$ cat config.mk
export PLATFORM = asap7
export DESIGN_NAME = sram_arbiter
export DESIGN_NICKNAME = d
export VERILOG_FILES = /design/src/rtl/sram_arbiter.sv
export SDC_FILE = /design/constraint.sdc
export NUM_CORES = 1
export LEC_CHECK = 0
export BUFFER_PORTS_ARGS = -buffer_cell BUFx2_ASAP7_75t_R
export CAP_MARGIN = 30
export CORE_MARGIN = 1
export CORE_UTILIZATION = 51
export CORNER = TC
export CTS_CLUSTER_DIAMETER = 15
export DETAILED_ROUTE_END_ITERATION = 8
export HOLD_SLACK_MARGIN = 3.0
export PLACE_DENSITY = 0.85
export SLEW_MARGIN = 20
export SYNTH_ARGS = -nofsm -noshare
export SYNTH_HDL_FRONTEND = slang
export SYNTH_SLANG_ARGS = --single-unit
$ cat constraint.sdc
# times in ps, capacitances in fF
create_clock -name clk -period 270 [get_ports clk]
set_clock_uncertainty 20 [all_clocks]
set_input_delay 13.5 -clock clk [delete_from_list [all_inputs] [get_ports clk]]
set_output_delay 13.5 -clock clk [all_outputs]
set_load 2 [all_outputs]
$ cat src/rtl/sram_arbiter.sv
// Two-port arbiter that sequences the SRAM controller enable/ready handshake.
// Access latency: grant edge plus controller busy time plus one DONE cycle; losers and waiters see pN_stall.
module sram_arbiter #(
  parameter bit          RR      = 1'b1,
  parameter int unsigned TIMEOUT = 255
) (
  input  logic        clk,
  input  logic        rst,
  input  logic        p0_rd_en,
  input  logic        p0_wr_en,
  input  logic [31:0] p0_address,
  input  logic [31:0] p0_write_data,
  output logic        p0_ready,
  output logic [31:0] p0_read_data,
  output logic        p0_stall,
  output logic        p0_error,
  input  logic        p1_rd_en,
  input  logic        p1_wr_en,
  input  logic [31:0] p1_address,
  input  logic [31:0] p1_write_data,
  output logic        p1_ready,
  output logic [31:0] p1_read_data,
  output logic        p1_stall,
  output logic        p1_error,
  output logic        mem_rd_en,
  output logic        mem_wr_en,
  output logic [31:0] mem_address,
  output logic [31:0] mem_write_data,
  input  logic        mem_ready,
  input  logic [31:0] mem_read_data
);

  typedef enum logic [1:0] {IDLE, ISSUE, WAIT, DONE} state_t;

  localparam logic [7:0] TO_LIMIT = 8'(TIMEOUT);

  state_t      state_q, state_d;
  logic        owner_q, owner_d;
  logic        last_q, last_d;
  logic        wr_q, wr_d;
  logic        err_q, err_d;
  logic [7:0]  cnt_q, cnt_d;
  logic [31:0] addr_q, addr_d;
  logic [31:0] wdata_q, wdata_d;
  logic [31:0] rdata0_q, rdata0_d;
  logic [31:0] rdata1_q, rdata1_d;

  logic       req0, req1, gnt1, timeout_hit;
  logic [7:0] cnt_inc;

  assign req0        = p0_rd_en | p0_wr_en;
  assign req1        = p1_rd_en | p1_wr_en;
  // last_q resets to 1 so port 0 takes the first round-robin tie
  assign gnt1        = req1 & (~req0 | (RR & ~last_q));
  assign cnt_inc     = cnt_q + 8'd1;
  assign timeout_hit = (cnt_inc == TO_LIMIT);

  always_ff @(posedge clk) begin
    if (rst) begin
      state_q  <= IDLE;
      owner_q  <= 1'b0;
      last_q   <= 1'b1;
      wr_q     <= 1'b0;
      err_q    <= 1'b0;
      cnt_q    <= 8'd0;
      addr_q   <= 32'd0;
      wdata_q  <= 32'd0;
      rdata0_q <= 32'd0;
      rdata1_q <= 32'd0;
    end else begin
      state_q  <= state_d;
      owner_q  <= owner_d;
      last_q   <= last_d;
      wr_q     <= wr_d;
      err_q    <= err_d;
      cnt_q    <= cnt_d;
      addr_q   <= addr_d;
      wdata_q  <= wdata_d;
      rdata0_q <= rdata0_d;
      rdata1_q <= rdata1_d;
    end
  end

  always_comb begin
    state_d  = state_q;
    owner_d  = owner_q;
    last_d   = last_q;
    wr_d     = wr_q;
    err_d    = err_q;
    cnt_d    = cnt_q;
    addr_d   = addr_q;
    wdata_d  = wdata_q;
    rdata0_d = rdata0_q;
    rdata1_d = rdata1_q;
    case (state_q)
      IDLE: begin
        if (req0 | req1) begin
          owner_d = gnt1;
          wr_d    = gnt1 ? p1_wr_en : p0_wr_en;
          addr_d  = gnt1 ? p1_address : p0_address;
          wdata_d = gnt1 ? p1_write_data : p0_write_data;
          cnt_d   = 8'd0;
          err_d   = 1'b0;
          state_d = ISSUE;
        end
      end
      ISSUE: begin
        cnt_d = cnt_inc;
        if (timeout_hit) begin
          err_d   = 1'b1;
          state_d = DONE;
        end else if (!mem_ready) begin
          state_d = WAIT;
        end
      end
      WAIT: begin
        cnt_d = cnt_inc;
        // A genuine completion wins over a timeout landing on the same edge
        if (mem_ready) begin
          if (!wr_q) begin
            if (owner_q) rdata1_d = mem_read_data;
            else         rdata0_d = mem_read_data;
          end
          state_d = DONE;
        end else if (timeout_hit) begin
          err_d   = 1'b1;
          state_d = DONE;
        end
      end
      DONE: begin
        last_d  = owner_q;
        state_d = IDLE;
      end
      default: state_d = IDLE;
    endcase
  end

  logic busy;

  always_comb begin
    busy      = (state_q == ISSUE) || (state_q == WAIT);
    mem_rd_en = busy & ~wr_q;
    mem_wr_en = busy & wr_q;
    p0_ready  = (state_q == DONE) & ~owner_q;
    p1_ready  = (state_q == DONE) & owner_q;
    p0_error  = p0_ready & err_q;
    p1_error  = p1_ready & err_q;
  end

  assign p0_stall       = req0 & ~p0_ready;
  assign p1_stall       = req1 & ~p1_ready;
  assign mem_address    = addr_q;
  assign mem_write_data = wdata_q;
  assign p0_read_data   = rdata0_q;
  assign p1_read_data   = rdata1_q;

endmodule

==> flow_summary.yaml, run 1 <==
sta:
  max_slew_margin: 0.552
  rsz0062_at_grt: "yes"
  setup_violations: 51
  period_minus_slack_ps: 304
  slew_violations: 0
  worst_slack_ps: -34.5
  worst_slew_pin_slew_ps: 143
  fin_tns_setup_ps: -636
  timing.fmax_mhz: 3280
  timing.final.crit_share: 1.13
  hold_viol_final: 0
setup_path:
  critPathLaunchType: "flop"
  worstPathArrival_ps: 271
  endpoint_kind: "output pin"
  worstPathRequired_ps: 237
  crit_fanout: 3
  critical_path_class: "flop to output pin"
clocking:
  clk_latency_ps: 84
  cts_buffers: 17
  clockBufferDepth: 2
  cts_tree: "built"
  cts_sinks: 142
  clk_pin_slew_worst_paths_ps: 19
  clock-root-buffer: "BUFx4"
  h-tree-depth: 4
yosys:
  synthFlopType: "DFFHQNx1"
  synthTopCellsByCount: "OA211x2, DFFHQNx1, INVx1"
  yosysWarnings: 1
  syn_area_um2: 103
  async_flop_share: 0
  synth_cell_type_count: 30
  synth_most_common_cell: "OA211x2"
  yosysTopAreaCell: "DFFHQNx1"
  synth_top_area_frac: 0.401
  syn_nets: 984
  netlist_instances: 817
  avgSynthCellArea_um2: 0.126
  synth-seq-cells: 142
  ys_seq_area_frac: 0.401
  synth_area_leaders: "DFFHQNx1, OA211x2, AO21x1"
placed_design:
  gp_congestion: 0.560
  port_buffers: 302
  dp_hpwl_um: 1880
die:
  die_x_um: 16.2
  start_util: 0.519
  coreArea_um2: 199
  die_y_um: 16.2
  ios: 303
  fp-row-count: 52
  dieArea_um2: 263
routing:
  viasPerCell: 7.19
  routed_wl_um: 3790
  drc: 0
  drt_iter0_drc: 375
  firstDrtPassIters: 4
  vias: 11700
  final_antenna_net_count: 0
  wl_per_cell_um: 2.33
layout:
  antennaDiodeCount: 0
  area_delta_synth_final_pct: 58.2
  filler_cell_count: 631
  drive_gt1_frac: 0.678
  regArea_um2: 41.4
  multi_input_area_um2: 48.3
  nets: 1676
power:
  clkPwrFrac: 0.340
  p_leak_nw: 162
  total_power_w: 0.00193
  vdd_drop_max_v: 0.00639
  sequentialPowerShare: 0.372
  switching_share: 0.293
  internal_power_w: 0.00137
  power_switching_w: 0.000566
  comb_power_share: 0.288
  cellPowerDensity_nw_per_um2: 11800
run:
  max-cap-violations: 0
grt:
  grt_usage: 0.140
  grt_max_degree: 65
  overflow: 0
  grt_pass1_wl_um: 4780
  grt_pass1_vias: 9585
min_path:
  hp-class: "input port to flop"
run_status:
  violations: "setup timing"
  status: "complete, but fails checks"
## through the flow
stage | setup slack, ps | cell area, µm² | util | hold WS, ps | instances
after floorplan | 17.1 | 103 | - | -11.8 | 817
after global placement | 15.8 | 123 | 0.621 | 19.2 | 1172
after detailed placement | 9.97 | 123 | 0.621 | 19.7 | 1172
after CTS | -32.5 | 149 | 0.748 | -41.8 | 1455
after global routing | -43.2 | 163 | 0.821 | 6.13 | 1626
final | -34.5 | 163 | 0.821 | 9.55 | 1626
## flip-flops by register name, summed over array words and instances, names as in the netlist
register and flops:
p1_read_data 32, p0_read_data 32, err_q 1, cnt_q 8, mem_write_data 32, state_q 2
mem_address 32, owner_q 1, last_q 1, wr_q 1
## timing repair
item                       CTS  global route
hold buffers               245           160
hold endpoints to repair   138            65
setup buffers                6             5
resized for setup           14            37
cloned                       0             7
pin swaps                    2             7
setup endpoints to repair    8           120
## critical path, cell delays in order (launching register included)
cell	delay (ps)
DFFHQNx1	61
BUFx6f	25
OR2x6	26
OR2x6	29
INVx4	10
NOR2x2	11
BUFx6f	22
## path summary, 6_finish.rpt
| kind | from | to | slack [ps] | cells after the start |
|---|---|---|---|---|
| hold reg to reg | err_q$_SDFFE_PP0P_ | err_q$_SDFFE_PP0P_ | 41 | 1 |
| setup / recovery | state_q[1]$_SDFFE_PP0P_ | p0_stall | -34 | 6 |
| hold / removal | mem_read_data[27] | p0_read_data[27]$_SDFFE_PP0P_ | 10 | 6 |
| setup reg to reg | state_q[0]$_SDFFE_PP0P_ | p1_read_data[23]$_SDFFE_PP0P_ | -18 | 6 |
## cell usage in the layout (no fill, tap or decap), types with 2 or more instances in the layout
cell type,n
NOR2x1,6
BUFx24,2
AOI211x1,3
INVx1,137
AND2x2,3
BUFx10,19
INVx6,2
NOR3x1,2
OR3x1,5
AO21x1,133
NAND2x1,49
OR2x6,2
BUFx12f,2
DFFHQNx1,141
BUFx2,702
OR5x1,2
OA211x2,198
OAI21x1,4
OR4x1,3
OR2x2,4
NOR2x2,2
NAND2x2,20
BUFx6f,18
INVx5,4
OA21x2,7
CKINVDCx6p67,3
BUFx3,29
XNOR2x2,2
AOI21x1,3
## final cells by class
| type | instances | area share |
|---|---|---|
| clock buffer | 20 | 0.0258 |
| clock inverter | 12 | 0.0137 |
| inverter | 139 | 0.0376 |
| multi-input combinational | 455 | 0.296 |
| sequential | 142 | 0.254 |
| tap | 104 | 0.0186 |
| timing repair buffer | 754 | 0.354 |
## power groups by stage
stage | clock (W) | sequential [W] | combinational, W
6_report | 0.000656 | 0.000719 | 0.000557
5_1_grt | 0.000675 | 0.000720 | 0.000573
4_1_cts | 0.000654 | 0.000717 | 0.000479
3_5_place_dp | 0 | 0.000737 | 0.000405
3_3_place_gp | 0 | 0.000737 | 0.000401
2_1_floorplan | 0 | 0.000735 | 0.000291
## logic make-up (layout without fill, tap and decap cells)
family                    after synthesis  in the layout  synth area share
and+or+nand+nor                       102            102            0.0915
buffers and inverters                 220            925             0.143
xor gates and xnor gates                3              3           0.00466
AOI/OAI and AO/OA                     350            350             0.360
DFF                                   142            142             0.401
## layer usage
metal  wire (µm)  part of all wire  vias to the layer above  track usage
M7             7            0.0018                        -            0
M6             0                 0                        4            0
M5           189             0.050                        4       0.0408
M4           639              0.17                      204       0.0737
M3          1880              0.50                     1396        0.281
M2          1070              0.28                     5878        0.288
M1             -                 -                     4202            -
No activity file was read; power rests on OpenSTA's default activity.
==> inputs of run 2 (changes only) <==
- ABC_AREA: unset -> 1
- CORE_UTILIZATION: 51 -> 50
==> flow_summary.yaml, run 2 <==
run_status:
  status: "complete, but fails checks"
  violations: "hold timing, setup timing"
sta:
  hold_viol_final: 16
  slew_violations: 0
  worst_slew_pin_slew_ps: 82.2
  max_slew_margin: 0.743
  rsz0062_at_grt: "yes"
  period_minus_slack_ps: 310
  setup_violations: 146
  hold-worst-slack_ps: -13.6
  worst_slack_ps: -40.3
  timing.fmax_mhz: 3220
  timing.final.crit_share: 1.15
yosys:
  netlist_instances: 806
  synth_most_common_cell: "INVx1"
  synth-seq-cells: 142
  yosysTopAreaCell: "DFFHQNx1"
  synth_cell_type_count: 26
  synthFlopType: "DFFHQNx1"
  yosysWarnings: 1
  async_flop_share: 0
  synthTopCellsByCount: "INVx1, DFFHQNx1, NOR2x1"
  avgSynthCellArea_um2: 0.121
  synth_area_leaders: "DFFHQNx1, OAI22x1, INVx1"
  syn_area_um2: 97.6
  synth_top_area_frac: 0.424
  ys_seq_area_frac: 0.424
  syn_nets: 973
routing:
  wl_per_cell_um: 2.66
  viasPerCell: 6.98
  routed_wl_um: 4900
  firstDrtPassIters: 4
  drt_iter0_drc: 268
  final_antenna_net_count: 0
  drc: 0
  vias: 12900
power:
  p_leak_nw: 182
  vdd_drop_max_v: 0.00762
  cellPowerDensity_nw_per_um2: 17500
clocking:
  clk_pin_slew_worst_paths_ps: 17
  clock-root-buffer: "BUFx4"
  h-tree-depth: 4
  clockBufferDepth: 2
  cts_sinks: 142
  clk_latency_ps: 84
  cts_tree: "built"
  cts_buffers: 17
placed_design:
  gp_congestion: 0.582
  port_buffers: 302
  dp_hpwl_um: 1820
  placedCellCount: 1199
grt:
  grt_usage: 0.142
  overflow: 0
  grt_pass1_wl_um: 4700
  grt_max_degree: 67
  grt_pass1_vias: 9303
setup_path:
  critical_path_class: "flop to flop"
  worstPathRequired_ps: 315
  critPathLaunchType: "flop"
  crit_fanout: 7
  worstPathArrival_ps: 356
  endpoint_kind: "flop"
layout:
  drive_gt1_frac: 0.633
  layout_common_cells: "BUFx2, INVx1, DFFHQNx1, NOR2x1, AO21x1"
  final_common_cell: "BUFx2"
  filler_cell_count: 349
  regArea_um2: 41.4
  antennaDiodeCount: 0
  multi_input_area_um2: 43.8
  area_delta_synth_final_pct: 85.8
  nets: 1895
  stdcell_count: 1843
run:
  max-cap-violations: 0
die:
  ios: 303
  die_x_um: 16.0
  dieArea_um2: 255
  fp-row-count: 51
  start_util: 0.509
  die_y_um: 16.0
  coreArea_um2: 192
min_path:
  hp-class: "input port to flop"
==> run 2: cell types whose count changed after synthesis, sizes merged, moves of 4 or more <==
cell	change
OA211	-133
BUF	-32
NAND2	+10
OR2	-6
INV	+73
OR4	-4
AND3	+4
OAI22	+64
NOR2	+76
AND2	+4
AO21	-65
==> run 2: final timing paths <==
kind | start | endpoint | slack [ps] | cells after the start
worst min-delay path | p0_address[11] | mem_address[11]$_SDFFE_PP0P_ | -14 | 6
worst max register to register | state_q[0]$_SDFFE_PP0P_ | mem_address[3]$_SDFFE_PP0P_ | -40 | 9
worst max-delay path | state_q[0]$_SDFFE_PP0P_ | mem_address[3]$_SDFFE_PP0P_ | -40 | 9
worst min register to register | mem_write_data[26]$_SDFFE_PP0P_ | mem_write_data[26]$_SDFFE_PP0P_ | 34 | 1
==> run 2: critical path, cell delays in order (launching register included) <==
cell,delay [ps]
DFFHQNx1,65
BUFx3,29
BUFx3,19
NAND2x1,16
AO21x2,25
BUFx3,21
AND2x4,28
INVx8,16
BUFx12f,25
OAI22x1,21
==> run 2: final cells by class <==
cell class | instances | area share
repair buffers | 950 | 0.422
well taps | 102 | 0.0164
repair inverters | 1 | 0.000643
inverters | 212 | 0.0523
clock inverters | 8 | 0.00820
clock buffers | 24 | 0.0306
multi-input cells | 404 | 0.241
flip-flops and latches | 142 | 0.228
==> run 2: kinds of logic after synthesis <==
logic type / synth area share
buf+inv: 0.144
compound gates: 0.258
simple gates: 0.171
flops: 0.424
xor+xnor: 0.00329
==> run 2: power breakdown <==
group          internal, W  switching [W]  leakage, nW
Combinational     0.000708       0.000710          141
Sequential        0.000871       0.000126         31.6
Clock             0.000454       0.000297         9.57
==> run 2: through the flow <==
stage,setup slack (ps),power (W),cell area [µm²],util,setup TNS [ps]
2_1_floorplan,-2.60,0.00161,97.6,-,-150
3_5_place_dp,-4.45,0.00190,123,0.639,-36.5
4_1_cts,-24.5,0.00278,151,0.788,-2016
3_3_place_gp,-2.33,0.00189,123,0.639,-16.4
5_1_grt,-42.6,0.00320,181,0.945,-4959
6_report,-40.3,0.00317,181,0.945,-4270
==> run 2: routing by layer <==
| metal | GRT usage | up-vias | routed length, µm |
|---|---|---|---|
| M5 | 0.0549 | 4 | 375 |
| M2 | 0.275 | 6400 | 1350 |
| M4 | 0.0618 | 343 | 811 |
| M6 | 0 | 4 | 1 |
| M1 | - | 4373 | - |
| M7 | 0 | - | 6 |
| M3 | 0.301 | 1732 | 2360 |
==> run 2: timing repair <==
action,in CTS,in global routing
endpoints found under the hold margin,139,68
cloned,9,14
resized for setup,48,84
hold buffers,251,308
setup buffers,9,23
pin swaps,16,19
setup endpoints to repair,59,146
==> inputs of run 3 (changes only) <==
- ABC_AREA: 1 -> unset
- CORE_UTILIZATION: 50 -> 30
- PLACE_DENSITY: 0.85 -> 0.58
==> flow_summary.yaml, run 3 (synthesized netlist as in run 1, its figures left out) <==
power:
  vdd_drop_max_v: 0.00604
  cellPowerDensity_nw_per_um2: 12100
  total_power_w: 0.00208
  p_leak_nw: 176
min_path:
  min_path_cells: 6
  holdPathEnd: "mem_address[3]$_SDFFE_PP0P_"
  hp-class: "input port to flop"
  hold_start: "p0_address[3]"
setup_path:
  crit_path_max_incr_delay_ps: 56
  endpoint_kind: "output pin"
  startpoint: "state_q[0]$_SDFFE_PP0P_"
  crit_top_cell: "BUFx3"
  critPathLaunchType: "flop"
  rr_worst_depth: 8
  r2r_end: "mem_address[29]$_SDFFE_PP0P_"
  worstPathArrival_ps: 268
  reg2reg_slack_ps: -12
  path_cells: "BUFx3, OR2x6, BUFx6f, OR3x1, INVx1, BUFx3"
  crit_fanout: 3
  rr_startpoint: "state_q[0]$_SDFFE_PP0P_"
  critical_path_class: "flop to output pin"
  slowest_stage: "DFFHQNx1"
  worstPathRequired_ps: 237
layout:
  stdcell_count: 1719
  nets: 1737
  regArea_um2: 41.4
  layout_common_cells: "BUFx2, OA211x2, DFFHQNx1, INVx1, AO21x1"
  area_delta_synth_final_pct: 66.5
  final_common_cell: "BUFx2"
  antennaDiodeCount: 0
  drive_gt1_frac: 0.684
  final_util: 0.506
  filler_cell_count: 1564
  multi_input_area_um2: 48.1
routing:
  vias: 11200
  routed_wl_um: 3640
  viasPerCell: 6.53
  final_antenna_net_count: 0
  drc: 0
  drt_iter0_drc: 215
  wl_per_cell_um: 2.12
  firstDrtPassIters: 4
placed_design:
  gp_congestion: 0.547
  dp_hpwl_um: 2040
  placedCellCount: 1205
  port_buffers: 302
sta:
  setup_violations: 114
  max_slew_margin: 0.654
  period_minus_slack_ps: 301
  hold_viol_final: 0
  fin_tns_setup_ps: -784
  timing.fmax_mhz: 3320
  slew_violations: 0
  worst_slack_ps: -31.4
  worst_slew_pin_slew_ps: 111
  rsz0062_at_grt: "yes"
  timing.final.crit_share: 1.12
clocking:
  h-tree-depth: 4
  clk_latency_ps: 84
  cts_sinks: 142
  clockBufferDepth: 2
  clk_pin_slew_worst_paths_ps: 20
  clock-root-buffer: "BUFx4"
  cts_tree: "built"
  cts_buffers: 17
die:
  coreArea_um2: 339
  dieArea_um2: 422
  start_util: 0.304
  ios: 303
  die_y_um: 20.5
  die_x_um: 20.5
  fp-row-count: 68
run_status:
  violations: "setup timing"
  status: "complete, but fails checks"
grt:
  grt_pass1_vias: 9231
  grt_pass1_wl_um: 4740
  grt_max_degree: 73
  overflow: 0
  grt_usage: 0.0860
run:
  max-cap-violations: 0
## run 3: changes by cell type in the layout (fill, tap and decap cells not counted), moves of 9 or more
cell     change
AO21x1      +65
BUFx12f     -10
BUFx2      -129
INVx1       -70
NAND2x2      -9
NOR2x1      -72
OA211x2    +133
OAI22x1     -64
## run 3: through the flow
stage               hold slack, ps  worst slack [ps]  cell area, µm²
global route                  4.66             -42.9             172
finish                        8.15             -31.4             172
CTS                          -42.2             -31.9             151
floorplan                    -11.8              17.1             103
global placement              21.8              12.6             124
detailed placement            22.2              12.7             124
## run 3: worst max path at each step
stage                                                to  slack [ps]  cells past startpoint
final                                          p1_error         -31                      6
after global routing                           p1_error         -43                      6
after CTS                                      p1_error         -32                      6
after detailed placement  p1_read_data[19]$_SDFFE_PP0P_          13                      5
after global placement     p1_read_data[3]$_SDFFE_PP0P_          13                      5
after floorplan           p1_read_data[10]$_SDFFE_PP0P_          17                      7
## run 3: what timing repair did
| action | CTS | global route |
|---|---|---|
| gates cloned | 0 | 24 |
| pin swaps | 5 | 56 |
| resized for setup | 27 | 92 |
| setup buffers | 7 | 23 |
| hold buffers | 252 | 176 |
| hold endpoints to repair | 138 | 65 |
| setup endpoints to repair | 8 | 125 |
## run 3: per-layer routing
| metal | wire length (µm) | track usage | part of all wire |
|---|---|---|---|
| M7 | 0 | 0 | 0 |
| M6 | 0 | 0 | 0 |
| M5 | 147 | 0.0246 | 0.040 |
| M4 | 499 | 0.0542 | 0.14 |
| M3 | 1670 | 0.153 | 0.46 |
| M2 | 1320 | 0.192 | 0.36 |
## run 3: report_power, final
part / switching, W / total [W] / leakage (nW) / internal [W]
clock: 0.000278 / 0.000752 / 9.70 / 0.000475
combinational: 0.000252 / 0.000614 / 134 / 0.000362
sequential: 0.0000190 / 0.000716 / 31.7 / 0.000697
total: 0.000548 / 0.00208 / 176 / 0.00153
## run 3: worst max-delay path: cells and delay by family, from the launching register on
family        cells  cell delay (ps)
buf+inv           4               72
simple gates      2               56
flops             1               56
## run 3: final cells by class
class,count,area share
Timing Repair Buffer,813,0.381
Clock inverter,6,0.00450
Tap cell,136,0.0231
Inverter,139,0.0357
Clock buffer,26,0.0345
Sequential cell,142,0.241
Multi-Input combinational cell,457,0.280
